`src/rtl/controlador_acesso_memoria.sv`:
```
// Load/store sequencer between the processor datapath and a 16-bit-per-access
// data memory port. Word accesses take two halfword transactions; byte stores
// are done as read-modify-write. Bad requests are answered without touching memory.
module controlador_acesso_memoria #(
  parameter int PROF_MEM = 64
) (
  input  logic        clock,
  input  logic        reset_n,
  input  logic        req_valido,
  output logic        req_pronto,
  input  logic        req_escrita,
  input  logic [1:0]  req_tamanho,
  input  logic        req_sem_sinal,
  input  logic [31:0] req_endereco,
  input  logic [31:0] req_dado,
  output logic        resp_valido,
  output logic [31:0] resp_dado,
  output logic        resp_erro,
  output logic [31:0] endereco,
  output logic [31:0] valor_reg2,
  output logic        sinal_escrita,
  output logic        sinal_leitura,
  input  logic [31:0] dado_saida
);

  localparam logic [31:0] LIMITE = 32'(4 * PROF_MEM);

  typedef enum logic [2:0] {
    OCIOSO        = 3'd0,
    LE_BAIXO      = 3'd1,
    LE_ALTO       = 3'd2,
    RMW_LE        = 3'd3,
    ESCREVE_BAIXO = 3'd4,
    ESCREVE_ALTO  = 3'd5,
    RESPOSTA      = 3'd6
  } estado_t;

  function automatic logic [31:0] estende_meia(input logic [15:0] v, input logic sem_sinal);
    if (sem_sinal) begin
      estende_meia = {16'h0000, v};
    end else begin
      estende_meia = {{16{v[15]}}, v};
    end
  endfunction

  function automatic logic [31:0] estende_byte(input logic [7:0] v, input logic sem_sinal);
    if (sem_sinal) begin
      estende_byte = {24'h000000, v};
    end else begin
      estende_byte = {{24{v[7]}}, v};
    end
  endfunction

  estado_t     estado_q, estado_d;
  logic [1:0]  tamanho_q, tamanho_d;
  logic        sem_sinal_q, sem_sinal_d;
  logic        byte_sel_q, byte_sel_d;
  logic [7:0]  byte_q, byte_d;
  logic [15:0] dado_alto_q, dado_alto_d;
  logic [15:0] parcial_q, parcial_d;
  logic        req_pronto_q, req_pronto_d;
  logic        resp_valido_q, resp_valido_d;
  logic        resp_erro_q, resp_erro_d;
  logic [31:0] resp_dado_q, resp_dado_d;
  logic [31:0] endereco_q, endereco_d;
  logic [15:0] valor_q, valor_d;
  logic        sinal_escrita_q, sinal_escrita_d;
  logic        sinal_leitura_q, sinal_leitura_d;
  logic        fora_faixa_s;
  logic        req_invalido_s;
  logic        dado_saida_unused_s;

  // The memory returns the halfword already sign-extended; only [15:0] carries data.
  assign dado_saida_unused_s = ^dado_saida[31:16];

  // Request validation: alignment per size, address range, and the reserved size code.
  always_comb begin
    fora_faixa_s   = (req_endereco >= LIMITE);
    req_invalido_s = 1'b1;
    case (req_tamanho)
      2'b00:   req_invalido_s = fora_faixa_s;
      2'b01:   req_invalido_s = fora_faixa_s | req_endereco[0];
      2'b10:   req_invalido_s = fora_faixa_s | (req_endereco[1:0] != 2'b00);
      default: req_invalido_s = 1'b1;
    endcase
  end

  // Next-state and next-output logic; strobes and handshake follow the next state.
  always_comb begin
    estado_d    = estado_q;
    tamanho_d   = tamanho_q;
    sem_sinal_d = sem_sinal_q;
    byte_sel_d  = byte_sel_q;
    byte_d      = byte_q;
    dado_alto_d = dado_alto_q;
    parcial_d   = parcial_q;
    resp_erro_d = resp_erro_q;
    resp_dado_d = resp_dado_q;
    endereco_d  = endereco_q;
    valor_d     = valor_q;
    case (estado_q)
      OCIOSO: begin
        if (req_valido) begin
          tamanho_d   = req_tamanho;
          sem_sinal_d = req_sem_sinal;
          byte_sel_d  = req_endereco[0];
          byte_d      = req_dado[7:0];
          dado_alto_d = req_dado[31:16];
          if (req_invalido_s) begin
            estado_d    = RESPOSTA;
            resp_erro_d = 1'b1;
            resp_dado_d = 32'h0000_0000;
          end else begin
            resp_erro_d = 1'b0;
            endereco_d  = {req_endereco[31:1], 1'b0};
            if (!req_escrita) begin
              estado_d = LE_BAIXO;
            end else if (req_tamanho == 2'b00) begin
              estado_d = RMW_LE;
            end else begin
              estado_d = ESCREVE_BAIXO;
              valor_d  = req_dado[15:0];
            end
          end
        end else begin
          estado_d = OCIOSO;
        end
      end
      LE_BAIXO: begin
        case (tamanho_q)
          2'b00: begin
            resp_dado_d = estende_byte(byte_sel_q ? dado_saida[15:8] : dado_saida[7:0], sem_sinal_q);
            estado_d    = RESPOSTA;
          end
          2'b01: begin
            resp_dado_d = estende_meia(dado_saida[15:0], sem_sinal_q);
            estado_d    = RESPOSTA;
          end
          default: begin
            parcial_d  = dado_saida[15:0];
            endereco_d = endereco_q + 32'd2;
            estado_d   = LE_ALTO;
          end
        endcase
      end
      LE_ALTO: begin
        resp_dado_d = {dado_saida[15:0], parcial_q};
        estado_d    = RESPOSTA;
      end
      RMW_LE: begin
        // Replace only the addressed byte lane, keep the other one as read.
        valor_d  = byte_sel_q ? {byte_q, dado_saida[7:0]} : {dado_saida[15:8], byte_q};
        estado_d = ESCREVE_BAIXO;
      end
      ESCREVE_BAIXO: begin
        if (tamanho_q == 2'b10) begin
          endereco_d = endereco_q + 32'd2;
          valor_d    = dado_alto_q;
          estado_d   = ESCREVE_ALTO;
        end else begin
          resp_dado_d = 32'h0000_0000;
          estado_d    = RESPOSTA;
        end
      end
      ESCREVE_ALTO: begin
        resp_dado_d = 32'h0000_0000;
        estado_d    = RESPOSTA;
      end
      RESPOSTA: begin
        estado_d = OCIOSO;
      end
      default: begin
        estado_d = OCIOSO;
      end
    endcase
    req_pronto_d    = (estado_d == OCIOSO);
    resp_valido_d   = (estado_d == RESPOSTA);
    sinal_leitura_d = (estado_d == LE_BAIXO) || (estado_d == LE_ALTO) || (estado_d == RMW_LE);
    sinal_escrita_d = (estado_d == ESCREVE_BAIXO) || (estado_d == ESCREVE_ALTO);
  end

  // State and output registers with synchronous active-low reset.
  always_ff @(posedge clock) begin
    if (!reset_n) begin
      estado_q        <= OCIOSO;
      tamanho_q       <= 2'b00;
      sem_sinal_q     <= 1'b0;
      byte_sel_q      <= 1'b0;
      byte_q          <= 8'h00;
      dado_alto_q     <= 16'h0000;
      parcial_q       <= 16'h0000;
      req_pronto_q    <= 1'b1;
      resp_valido_q   <= 1'b0;
      resp_erro_q     <= 1'b0;
      resp_dado_q     <= 32'h0000_0000;
      endereco_q      <= 32'h0000_0000;
      valor_q         <= 16'h0000;
      sinal_escrita_q <= 1'b0;
      sinal_leitura_q <= 1'b0;
    end else begin
      estado_q        <= estado_d;
      tamanho_q       <= tamanho_d;
      sem_sinal_q     <= sem_sinal_d;
      byte_sel_q      <= byte_sel_d;
      byte_q          <= byte_d;
      dado_alto_q     <= dado_alto_d;
      parcial_q       <= parcial_d;
      req_pronto_q    <= req_pronto_d;
      resp_valido_q   <= resp_valido_d;
      resp_erro_q     <= resp_erro_d;
      resp_dado_q     <= resp_dado_d;
      endereco_q      <= endereco_d;
      valor_q         <= valor_d;
      sinal_escrita_q <= sinal_escrita_d;
      sinal_leitura_q <= sinal_leitura_d;
    end
  end

  assign req_pronto    = req_pronto_q;
  assign resp_valido   = resp_valido_q;
  assign resp_erro     = resp_erro_q;
  assign resp_dado     = resp_dado_q;
  assign endereco      = endereco_q;
  assign valor_reg2    = {16'h0000, valor_q};
  assign sinal_escrita = sinal_escrita_q;
  assign sinal_leitura = sinal_leitura_q;

endmodule

```
`config.mk`:
```
export PLATFORM = ihp-sg13g2
export DESIGN_NAME = controlador_acesso_memoria
export DESIGN_NICKNAME = d
export VERILOG_FILES = /design/src/rtl/controlador_acesso_memoria.sv
export SDC_FILE = /design/constraint.sdc
export NUM_CORES = 1
export LEC_CHECK = 0
export BUFFER_PORTS_ARGS = -buffer_cell sg13g2_buf_4
export CAP_MARGIN = 20
export CORE_ASPECT_RATIO = 0.5
export CORE_MARGIN = 20
export CORE_UTILIZATION = 30
export CTS_BUF_LIST = sg13g2_buf_4 sg13g2_buf_8
export DETAILED_ROUTE_END_ITERATION = 6
export GPL_TIMING_DRIVEN = 1
export PLACE_DENSITY = 0.61
export SYNTH_ARGS = -nofsm -noshare
export SYNTH_HDL_FRONTEND = slang
export SYNTH_SLANG_ARGS = --single-unit
```
`constraint.sdc`:
```
create_clock -name clock -period 4.1 [get_ports clock]
set_input_delay 0.41 -clock clock [delete_from_list [all_inputs] [get_ports clock]]
set_output_delay 0.41 -clock clock [all_outputs]
set_load 0.005 [all_outputs]
```
; Yosys cells after proc, flatten, opt, wreduce, memory -nomap -nowiden
; Cells that the tools add are included.
[op_classes]
n_addsub = 1
order_cmp = 1
n_eq_ne = 24
mux = 29
n_bitwise = 3
reduce_logical = 18
[op_table]
columns = op, n
row1 = 2-to-1 mux 32 bit, 9
row2 = case mux 32 bit (5 select lines), 1
row3 = 2-to-1 mux 16 bit, 6
row4 = case mux 32 bit (3 select lines), 1
row5 = case mux 32 bit (2 select lines), 1
row6 = case mux 16 bit (3 select lines), 1
row7 = "adder 32 x 2 -> 32 bit, second input constant", 1
row8 = "greater-or-equal comparator 32 x 9 -> 1 bit, second input constant", 1
row9 = "!= test 2 bit, second input constant", 8
row10 = "equality test 3 bit, second input constant", 5
row11 = 2-to-1 mux 3 bit, 5
row12 = case mux 3 bit (5 select lines), 1
row13 = "equality test 3 x 2 -> 1 bit, second input constant", 4
row14 = AND reduction 5 bit, 2
row15 = 2-to-1 mux 8 bit, 1
row16 = "equality test 3 x 1 -> 1 bit, second input constant", 2
row17 = zero test 3 bit, 2
row18 = AND reduction 6 bit, 1
row19 = nonzero test 3 bit, 2
row20 = nonzero test 5 bit, 1
row21 = "equality test 2 x 1 -> 1 bit, second input constant", 2
row22 = "equality test 2 bit, second input constant", 2
row23 = zero test 2 bit, 2
row24 = AND reduction 2 bit, 2
row25 = other kinds (9), 13
[word_totals]
ff_bits = 132
wordCells = 91

; Logic depth before layout (Yosys ltp)
; Gate-level depths: netlist (run 1).
[depth]
ltp_word = 9
mapped_depth = 11
depth_no_buf = 6

; Worst setup path after synthesis (run 1)
; OpenSTA, ideal clock, no wires.
[synth_timing]
path_type = input-to-reg
startpoint = input req_endereco[27]
endpoint = register resp_dado_q[31], in the netlist resp_dado[31]
setup_time_ns = 0.138
t_arrival_ns = 1.470
path_slack_ns = 2.492
path_stages = 10
n_path_buf = 4
path_cell_list = nor4_1 -> nand4_1 -> or3_1 -> buf_2 -> nand2_1 -> buf_4 -> a22oi_1 -> buf_2 -> buf_8 -> a221oi_1
[synth_via]
elab_chain_len = 5
[synth_lines]
columns = item, line
row1 = from (decl), 14  ; input logic [31:0] req_endereco,
row2 = greater-or-equal comparator 32 x 9 -> 1 bit (*), 78  ; fora_faixa_s = (req_endereco >= LIMITE);
row3 = OR 1 bit (on tied branches), "83, 82"
row4 = case mux 1 bit (3 select lines) (*), 80  ; case (req_tamanho)
row5 = != test 2 bit (no source line) (*), --
row6 = AND reduction 5 bit (no source line) (*), --
row7 = to (signal assigned), 211  ; resp_dado_q <= resp_dado_d;
row8 = to (decl), 64  ; logic [31:0] resp_dado_q, resp_dado_d;
; Every way passes the cells marked *; elsewhere a longest branch is shown, timed or not.
; A chain may end at the register's enable or synchronous reset.

; Worst setup path in the final report (run 1)
[layout_timing]
startpoint = register endereco_q[2], in the netlist endereco[2]
endpoint = register endereco_q[22], in the netlist endereco[22]
[layout_via]
elab_chain_len = 3
[layout_lines]
columns = item, line
row1 = from (decl), 65  ; logic [31:0] endereco_q, endereco_d;
row2 = from (signal assigned), 212  ; endereco_q <= endereco_d;
row3 = adder 32 x 2 -> 32 bit (*), "141, 157"
row4 = 2-to-1 mux 32 bit (on tied branches), "156, 130"
row5 = case mux 32 bit (3 select lines) (*), 101  ; case (estado_q)
; Every way passes the cells marked *; elsewhere a longest branch is shown, timed or not. The select of a mux whose other input is x is not followed.

==> metrics.cfg, run 1 <==
[synth]
synth_top_area_share_pct=46.98
synth_cells=914
yosysTopAreaCell=dfrbpq_1
synth_area_per_cell_um2=14.95
synth_xor_area_share_pct=0
synth_compound_area_share_pct=19.06
synth-simple-area-share_pct=22.57
synth_seq_area_share_pct=46.98
yosys-top-cells-count=nand2_1, dfrbpq_1, a21oi_1, buf_1, o21ai_1
synth_comb_area_leader=simple AND/OR/NAND/NOR gates
yosys_warnings=1
synth.most_common_cell=nand2_1
synth_area_mm2=0.01366
synthTopCellsByArea=dfrbpq_1, nand2_1, a21oi_1
synthFlopType=dfrbpq_1
netlist-cell-type-count=31
synth.ff_latch_count=131
synthMuxAreaShare_pct=3.321

[worst_setup_path]
critPathRequiredTime_ns=4.29
worstSetupEndpointType=register
ff2ff_path_depth=6
crit_type=register to register
start_kind=register
crit_fanout=8
rrSetupSlack_ns=2.05
r2r_end=endereco[22]$_SDFFE_PN0P_
r2r-start=endereco[2]$_SDFFE_PN0P_
arrival_ns=2.23

[timing]
layout_min_cycle_time_ns=2.048
setup_viol=0
rsz0062_at_grt=false
maxSlewHeadroom_pct=79.24
finalSetupTns_ns=0
drv_fanout=1
hold_viol_final=0
fin_crit_sh_pct=49.95
final.setup_skew_ns=0.01083
slew_viol_final=0
worst_slew_pin_slew_ns=0.5206
fmax_mhz=488.3

[drt]
viasPerCell=5.684
drt_iter0_markers=374
wl_metal3_um=13420
wire_per_inst_um=27.27
wl_metal2_um=20510
postRouteAntennaNets=0
drtPass1Iterations=4
vias=7219
drcViolationCount=0
wl_metal4_um=704
routed_wl_um=34630

[clock_tree]
postCtsHoldBufs=0
cts_setup_buffers=0
cts-buffers-inserted=49
insertion_delay_ns=0.31
clkTransAtPathRegs_ns=0.03
clockRootBuffer=buf_8
cts_resized=0
cts_max_level=5
cts_tree=built
clockBufferDepth=3
clkSinkCount=131

[global_routing]
grt_pass1_wl_um=53270
first_global_vias=7628
grt_usage_pct=6.924
grt_max_degree=17
grt_antenna_before_repair=0
overflow=0

[pwr]
seqPwrFrac_pct=49.5
p_leak_nw=1745
switching_share_pct=22.28
ir_drop_mv=7.709
p_comb_share_pct=18.4
power.switching_w=0.0009104
pwr-share-clk_pct=32.2
internal_power_w=0.003175
p_per_area_mw_per_mm2=225.5

[run]
cap_violations=0

[worst_hold_path]
hold_start=req_dado[20]
hp-class=primary input to register
hold_end=dado_alto_q[4]$_SDFFE_PN0P_
hold_depth=3

[layout]
final_nets=1372
n_antenna_cell=0
final_layout_size_suffix_gt1_share_pct=17.48
final_cells=1270
syn_to_final_growth_pct=32.69
multi_input_area_mm2=0.006140
ff_latch_area_mm2=0.006418
n_fill_cell=2784

[place]
place_congestion=0.5010
placed_cells=1218
place_hpwl_um=27940
port_buffers=170

[die]
taps=0
std_cell_rows=39
io-pin-count=204
dieArea_mm2=0.06524
start_util_pct=30.74
die_h_um=190.9
core_mm2=0.04444
die_w_um=341.8

[status]
outcome=complete, but fails checks
violations=fanout limit

[per-layer routing]
layer   vias to the layer above  part of all wire, %  GRT usage (%)
Metal4                        0                  2.0        0.01985
Metal5                        -                    0              0
Metal1                     3826                    -              -
Metal2                     3261                   59          18.72
Metal3                      132                   39          9.966
[placed cells by master, fill, tap and decap left out]
cell / n
buf_4: 170
nand2_1: 146
dfrbpq_1: 131
tiehi: 131
a21oi_1: 114
buf_1: 90
o21ai_1: 79
nor2_1: 53
nand2b_1: 52
buf_8: 49
inv_1: 40
a221oi_1: 38
mux2_1: 25
nand4_1: 24
nor4_1: 18
nor3_1: 17
tielo: 17
a21o_1: 16
and2_1: 14
nand3_1: 13
a22oi_1: 9
and4_1: 6
and3_1: 4
nor2b_1: 4
or2_1: 4
nor4_2: 2
nor3_2: 1
or3_1: 1
or4_1: 1
nand3b_1: 1
[cell type report]
type / instances / share of cell area, %
flip-flops and latches: 131 / 35.41
multi-input cells: 642 / 33.87
clock inverters: 3 / 0.09009
inverters: 37 / 1.111
tie cells: 148 / 5.926
clock buffers: 49 / 6.376
repair buffers: 260 / 17.22
[cells by family (layout without fill, tap and decap cells)]
| logic type | Yosys count | after routing |
|---|---|---|
| multiplexers | 25 | 25 |
| buffers and inverters | 139 | 349 |
| other | 2 | 148 |
| AO/OA/AOI/OAI | 256 | 256 |
| AND/OR/NAND/NOR | 361 | 361 |
| flip-flops | 131 | 131 |
[stage by stage]
stage	utilization, %	instance area [um2]	setup slack (ns)	power [W]	hold slack [ns]
global route	40.79	18130	1.926	0.004264	0.2380
floorplan	-	14720	2.492	0.002485	0.2764
finish	40.79	18130	2.052	0.004087	0.2718
global placement	38.15	16950	1.914	0.002772	0.2842
detailed placement	38.15	16950	1.879	0.002788	0.2866
CTS	40.79	18130	2.097	0.004106	0.2463
[flip-flops by register name, indices dropped and copies added (netlist names), 2 cells and up]
register / count
valor_q: 16
endereco: 31
tamanho_q: 2
dado_alto_q: 16
estado_q: 3
resp_dado: 32
parcial_q: 16
byte_q: 8
[worst max-delay path, stage by stage, from the launching register on]
cell	delay [ns]
dfrbpq_1	0.23
nand3_1	0.30
nor2_1	0.31
nand4_1	0.53
a221oi_1	0.36
nor3_1	0.09
a21o_1	0.11
[power groups by stage]
stage          Clock [W]  Combinational [W]  Sequential (W)
2_1_floorplan          0           0.000473         0.00201
3_3_place_gp           0           0.000738         0.00203
3_5_place_dp           0           0.000751         0.00204
4_1_cts          0.00133           0.000755         0.00202
5_1_grt          0.00140           0.000832         0.00204
6_report         0.00131           0.000751         0.00202
[worst max path at each step]
stage / from / end / depth (start not counted)
global placement: req_endereco[30] / endereco[30]$_SDFFE_PN0P_ / 10
finish: endereco[2]$_SDFFE_PN0P_ / endereco[22]$_SDFFE_PN0P_ / 6
CTS: endereco[2]$_SDFFE_PN0P_ / endereco[22]$_SDFFE_PN0P_ / 6
floorplan: req_endereco[27] / resp_dado[31]$_SDFFE_PN0P_ / 10
detailed placement: req_endereco[30] / endereco[30]$_SDFFE_PN0P_ / 10
global route: endereco[2]$_SDFFE_PN0P_ / endereco[22]$_SDFFE_PN0P_ / 6
No activity file was read; power rests on OpenSTA's default activity.
==> inputs of run 2 (changes only) <==
==> constraint.sdc (replaced) <==
create_clock -name clock -period 1.89 [get_ports clock]
set_input_delay 0.189 -clock clock [delete_from_list [all_inputs] [get_ports clock]]
set_output_delay 0.189 -clock clock [all_outputs]
set_load 0.005 [all_outputs]
==> run 2 against run 1 <==
The run still ends with fanout limit unresolved. Combinational power up 130%. Largest cell class unchanged. Utilization grew 0.58 points. Sequential power is 120% higher. Sequential cell count did not move. Clock power increased by 120%. Routed wire length is 2.0% higher. Global-route usage is 0.094 points higher. Clock skew down 0.0032 ns. Cell count is 1.7% higher. Die area is the same.
==> metrics.cfg, run 2 (synthesis results as in run 1) <==
[status]
outcome=complete, but fails checks  ; unchanged
violations=fanout limit  ; unchanged

[timing]
fmax_mhz=590.7  ; was 488.3 MHz
fin_crit_sh_pct=89.57  ; was 49.95%
worst_slew_pin_slew_ns=0.4679  ; was 0.5206 ns
rsz0062_at_grt=false  ; unchanged
layout_min_cycle_time_ns=1.693  ; was 2.048 ns
maxSlewHeadroom_pct=81.34  ; was 79.24%
hold_viol_final=0  ; unchanged
setup_viol=0  ; unchanged
drv_fanout=1  ; unchanged
finalSetupTns_ns=0  ; unchanged
slew_viol_final=0  ; unchanged
final.setup_skew_ns=0.007633  ; was 0.01083 ns

[drt]
routed_wl_um=35330  ; was 34630 um
postRouteAntennaNets=0  ; unchanged
drtPass1Iterations=4  ; unchanged
wl_metal4_um=700  ; was 704 um
viasPerCell=5.720  ; was 5.684
drcViolationCount=0  ; unchanged
wl_metal3_um=13860  ; was 13420 um
wl_metal2_um=20760  ; was 20510 um
wire_per_inst_um=27.36  ; was 27.27 um
drt_iter0_markers=381  ; was 374
vias=7385  ; was 7219

[run]
cap_violations=0  ; unchanged

[clock_tree]
insertion_delay_ns=0.31  ; about the same
clockRootBuffer=buf_8  ; unchanged
cts_tree=built  ; unchanged
cts_max_level=5  ; unchanged
clkSinkCount=131  ; unchanged
clockBufferDepth=3  ; unchanged
postCtsHoldBufs=0  ; unchanged
cts_setup_buffers=0  ; unchanged
cts-buffers-inserted=49  ; unchanged
clkTransAtPathRegs_ns=0.02  ; was 0.03 ns
cts_resized=0  ; unchanged

[pwr]
power.switching_w=0.002005  ; was 0.0009104 W
ir_drop_mv=23.27  ; was 7.709 mV
seqPwrFrac_pct=48.8  ; was 49.5%
p_comb_share_pct=19.4  ; was 18.4%
switching_share_pct=22.34  ; was 22.28%
p_leak_nw=1729  ; was 1745 nW
p_per_area_mw_per_mm2=488.3  ; was 225.5 mW/mm2
internal_power_w=0.006970  ; was 0.003175 W
pwr-share-clk_pct=31.8  ; was 32.2%

[worst_setup_path]
ff2ff_path_depth=8  ; was 6
crit_fanout=6  ; was 8
arrival_ns=1.87  ; was 2.23 ns
start_kind=register  ; unchanged
worstSetupEndpointType=register  ; unchanged
critPathRequiredTime_ns=2.07  ; was 4.29 ns
crit_type=register to register  ; unchanged

[layout]
layout_commonest_cell=buf_4  ; unchanged
final_cell_mix=buf_4, nand2_1, dfrbpq_1, tiehi, a21oi_1  ; unchanged
syn_to_final_growth_pct=34.59  ; was 32.69%
design_area_mm2=0.01839  ; was 0.01813 mm2
final_layout_size_suffix_gt1_share_pct=18.44  ; was 17.48%
n_antenna_cell=0  ; unchanged
final_nets=1393  ; was 1372
largest_reg_flops=32  ; unchanged
final_core_util_pct=41.37  ; was 40.79%

[die]
std_cell_rows=39  ; unchanged
io-pin-count=204  ; unchanged
die_w_um=341.8  ; unchanged
die_h_um=190.9  ; unchanged
start_util_pct=30.74  ; unchanged
core_mm2=0.04444  ; unchanged
dieArea_mm2=0.06524  ; unchanged
taps=0  ; unchanged

[place]
place_hpwl_um=28450  ; was 27940 um
place_congestion=0.4992  ; was 0.5010
port_buffers=170  ; unchanged
placed_cell_area_mm2=0.01721  ; was 0.01695 mm2

[worst_hold_path]
hp-class=primary input to register  ; unchanged
hold_depth=3  ; unchanged

[global_routing]
grt_max_degree=17  ; unchanged
overflow=0  ; unchanged
grt_pass1_wl_um=53840  ; was 53270 um
first_global_vias=7677  ; was 7628
grt_usage_pct=7.019  ; was 6.924%
grt_antenna_before_repair=0  ; unchanged

==> run 2: worst max-delay path, stage by stage (launching register included) <==
cell and delay, ns:
dfrbpq_1 0.21, buf_1 0.14, nor2b_1 0.10, nor3_1 0.12, a21oi_1 0.10, o21ai_1 0.40
buf_1 0.25, mux2_1 0.20, nor2_1 0.06
==> run 2: final timing paths <==
kind / from / end / slack (ns)
max: estado_q[0]$_SDFF_PN0_ / valor_q[11]$_SDFFE_PN0P_ / 0.20
max reg2reg: estado_q[0]$_SDFF_PN0_ / valor_q[11]$_SDFFE_PN0P_ / 0.20
min reg2reg: dado_alto_q[3]$_SDFFE_PN0P_ / dado_alto_q[3]$_SDFFE_PN0P_ / 0.30
min: req_dado[18] / dado_alto_q[2]$_SDFFE_PN0P_ / 0.06
==> run 2: stage by stage <==
stage / std cells / power [W] / hold slack, ns / setup slack [ns]
5_1_grt: 1291 / 0.009366 / 0.01874 / 0.06489
4_1_cts: 1291 / 0.009029 / 0.02033 / 0.2292
3_5_place_dp: 1239 / 0.006152 / 0.2915 / 0.1630
3_3_place_gp: 1239 / 0.006120 / 0.2869 / 0.1772
2_1_floorplan: 1060 / 0.005389 / 0.2764 / 0.4893
6_report: 1291 / 0.008977 / 0.05514 / 0.1970
==> run 2: power groups by stage <==
stage | sequential [W] | clock (W) | combinational (W)
final | 0.00438 | 0.00286 | 0.00174
after global routing | 0.00441 | 0.00304 | 0.00192
after CTS | 0.00438 | 0.00290 | 0.00175
after detailed placement | 0.00441 | 0 | 0.00174
after global placement | 0.00441 | 0 | 0.00171
after floorplan | 0.00436 | 0 | 0.00103
==> run 2: area by class of cell <==
cell class	count	area [um2]
flip-flops and latches	131	6418
repair buffers	281	3380
tie cells	148	1074
clock inverters	3	16.33
multi-input cells	642	6140
clock buffers	49	1156
fillers	2797	26050
inverters	37	201.4
==> run 2: per-layer routing <==
| metal | share of wire [%] | vias up | global-route usage (%) |
|---|---|---|---|
| Metal5 | 0.011 | - | 0 |
| Metal4 | 2.0 | 4 | 0.1389 |
| Metal3 | 39 | 123 | 10.20 |
| Metal2 | 59 | 3380 | 18.72 |
| Metal1 | - | 3878 | - |
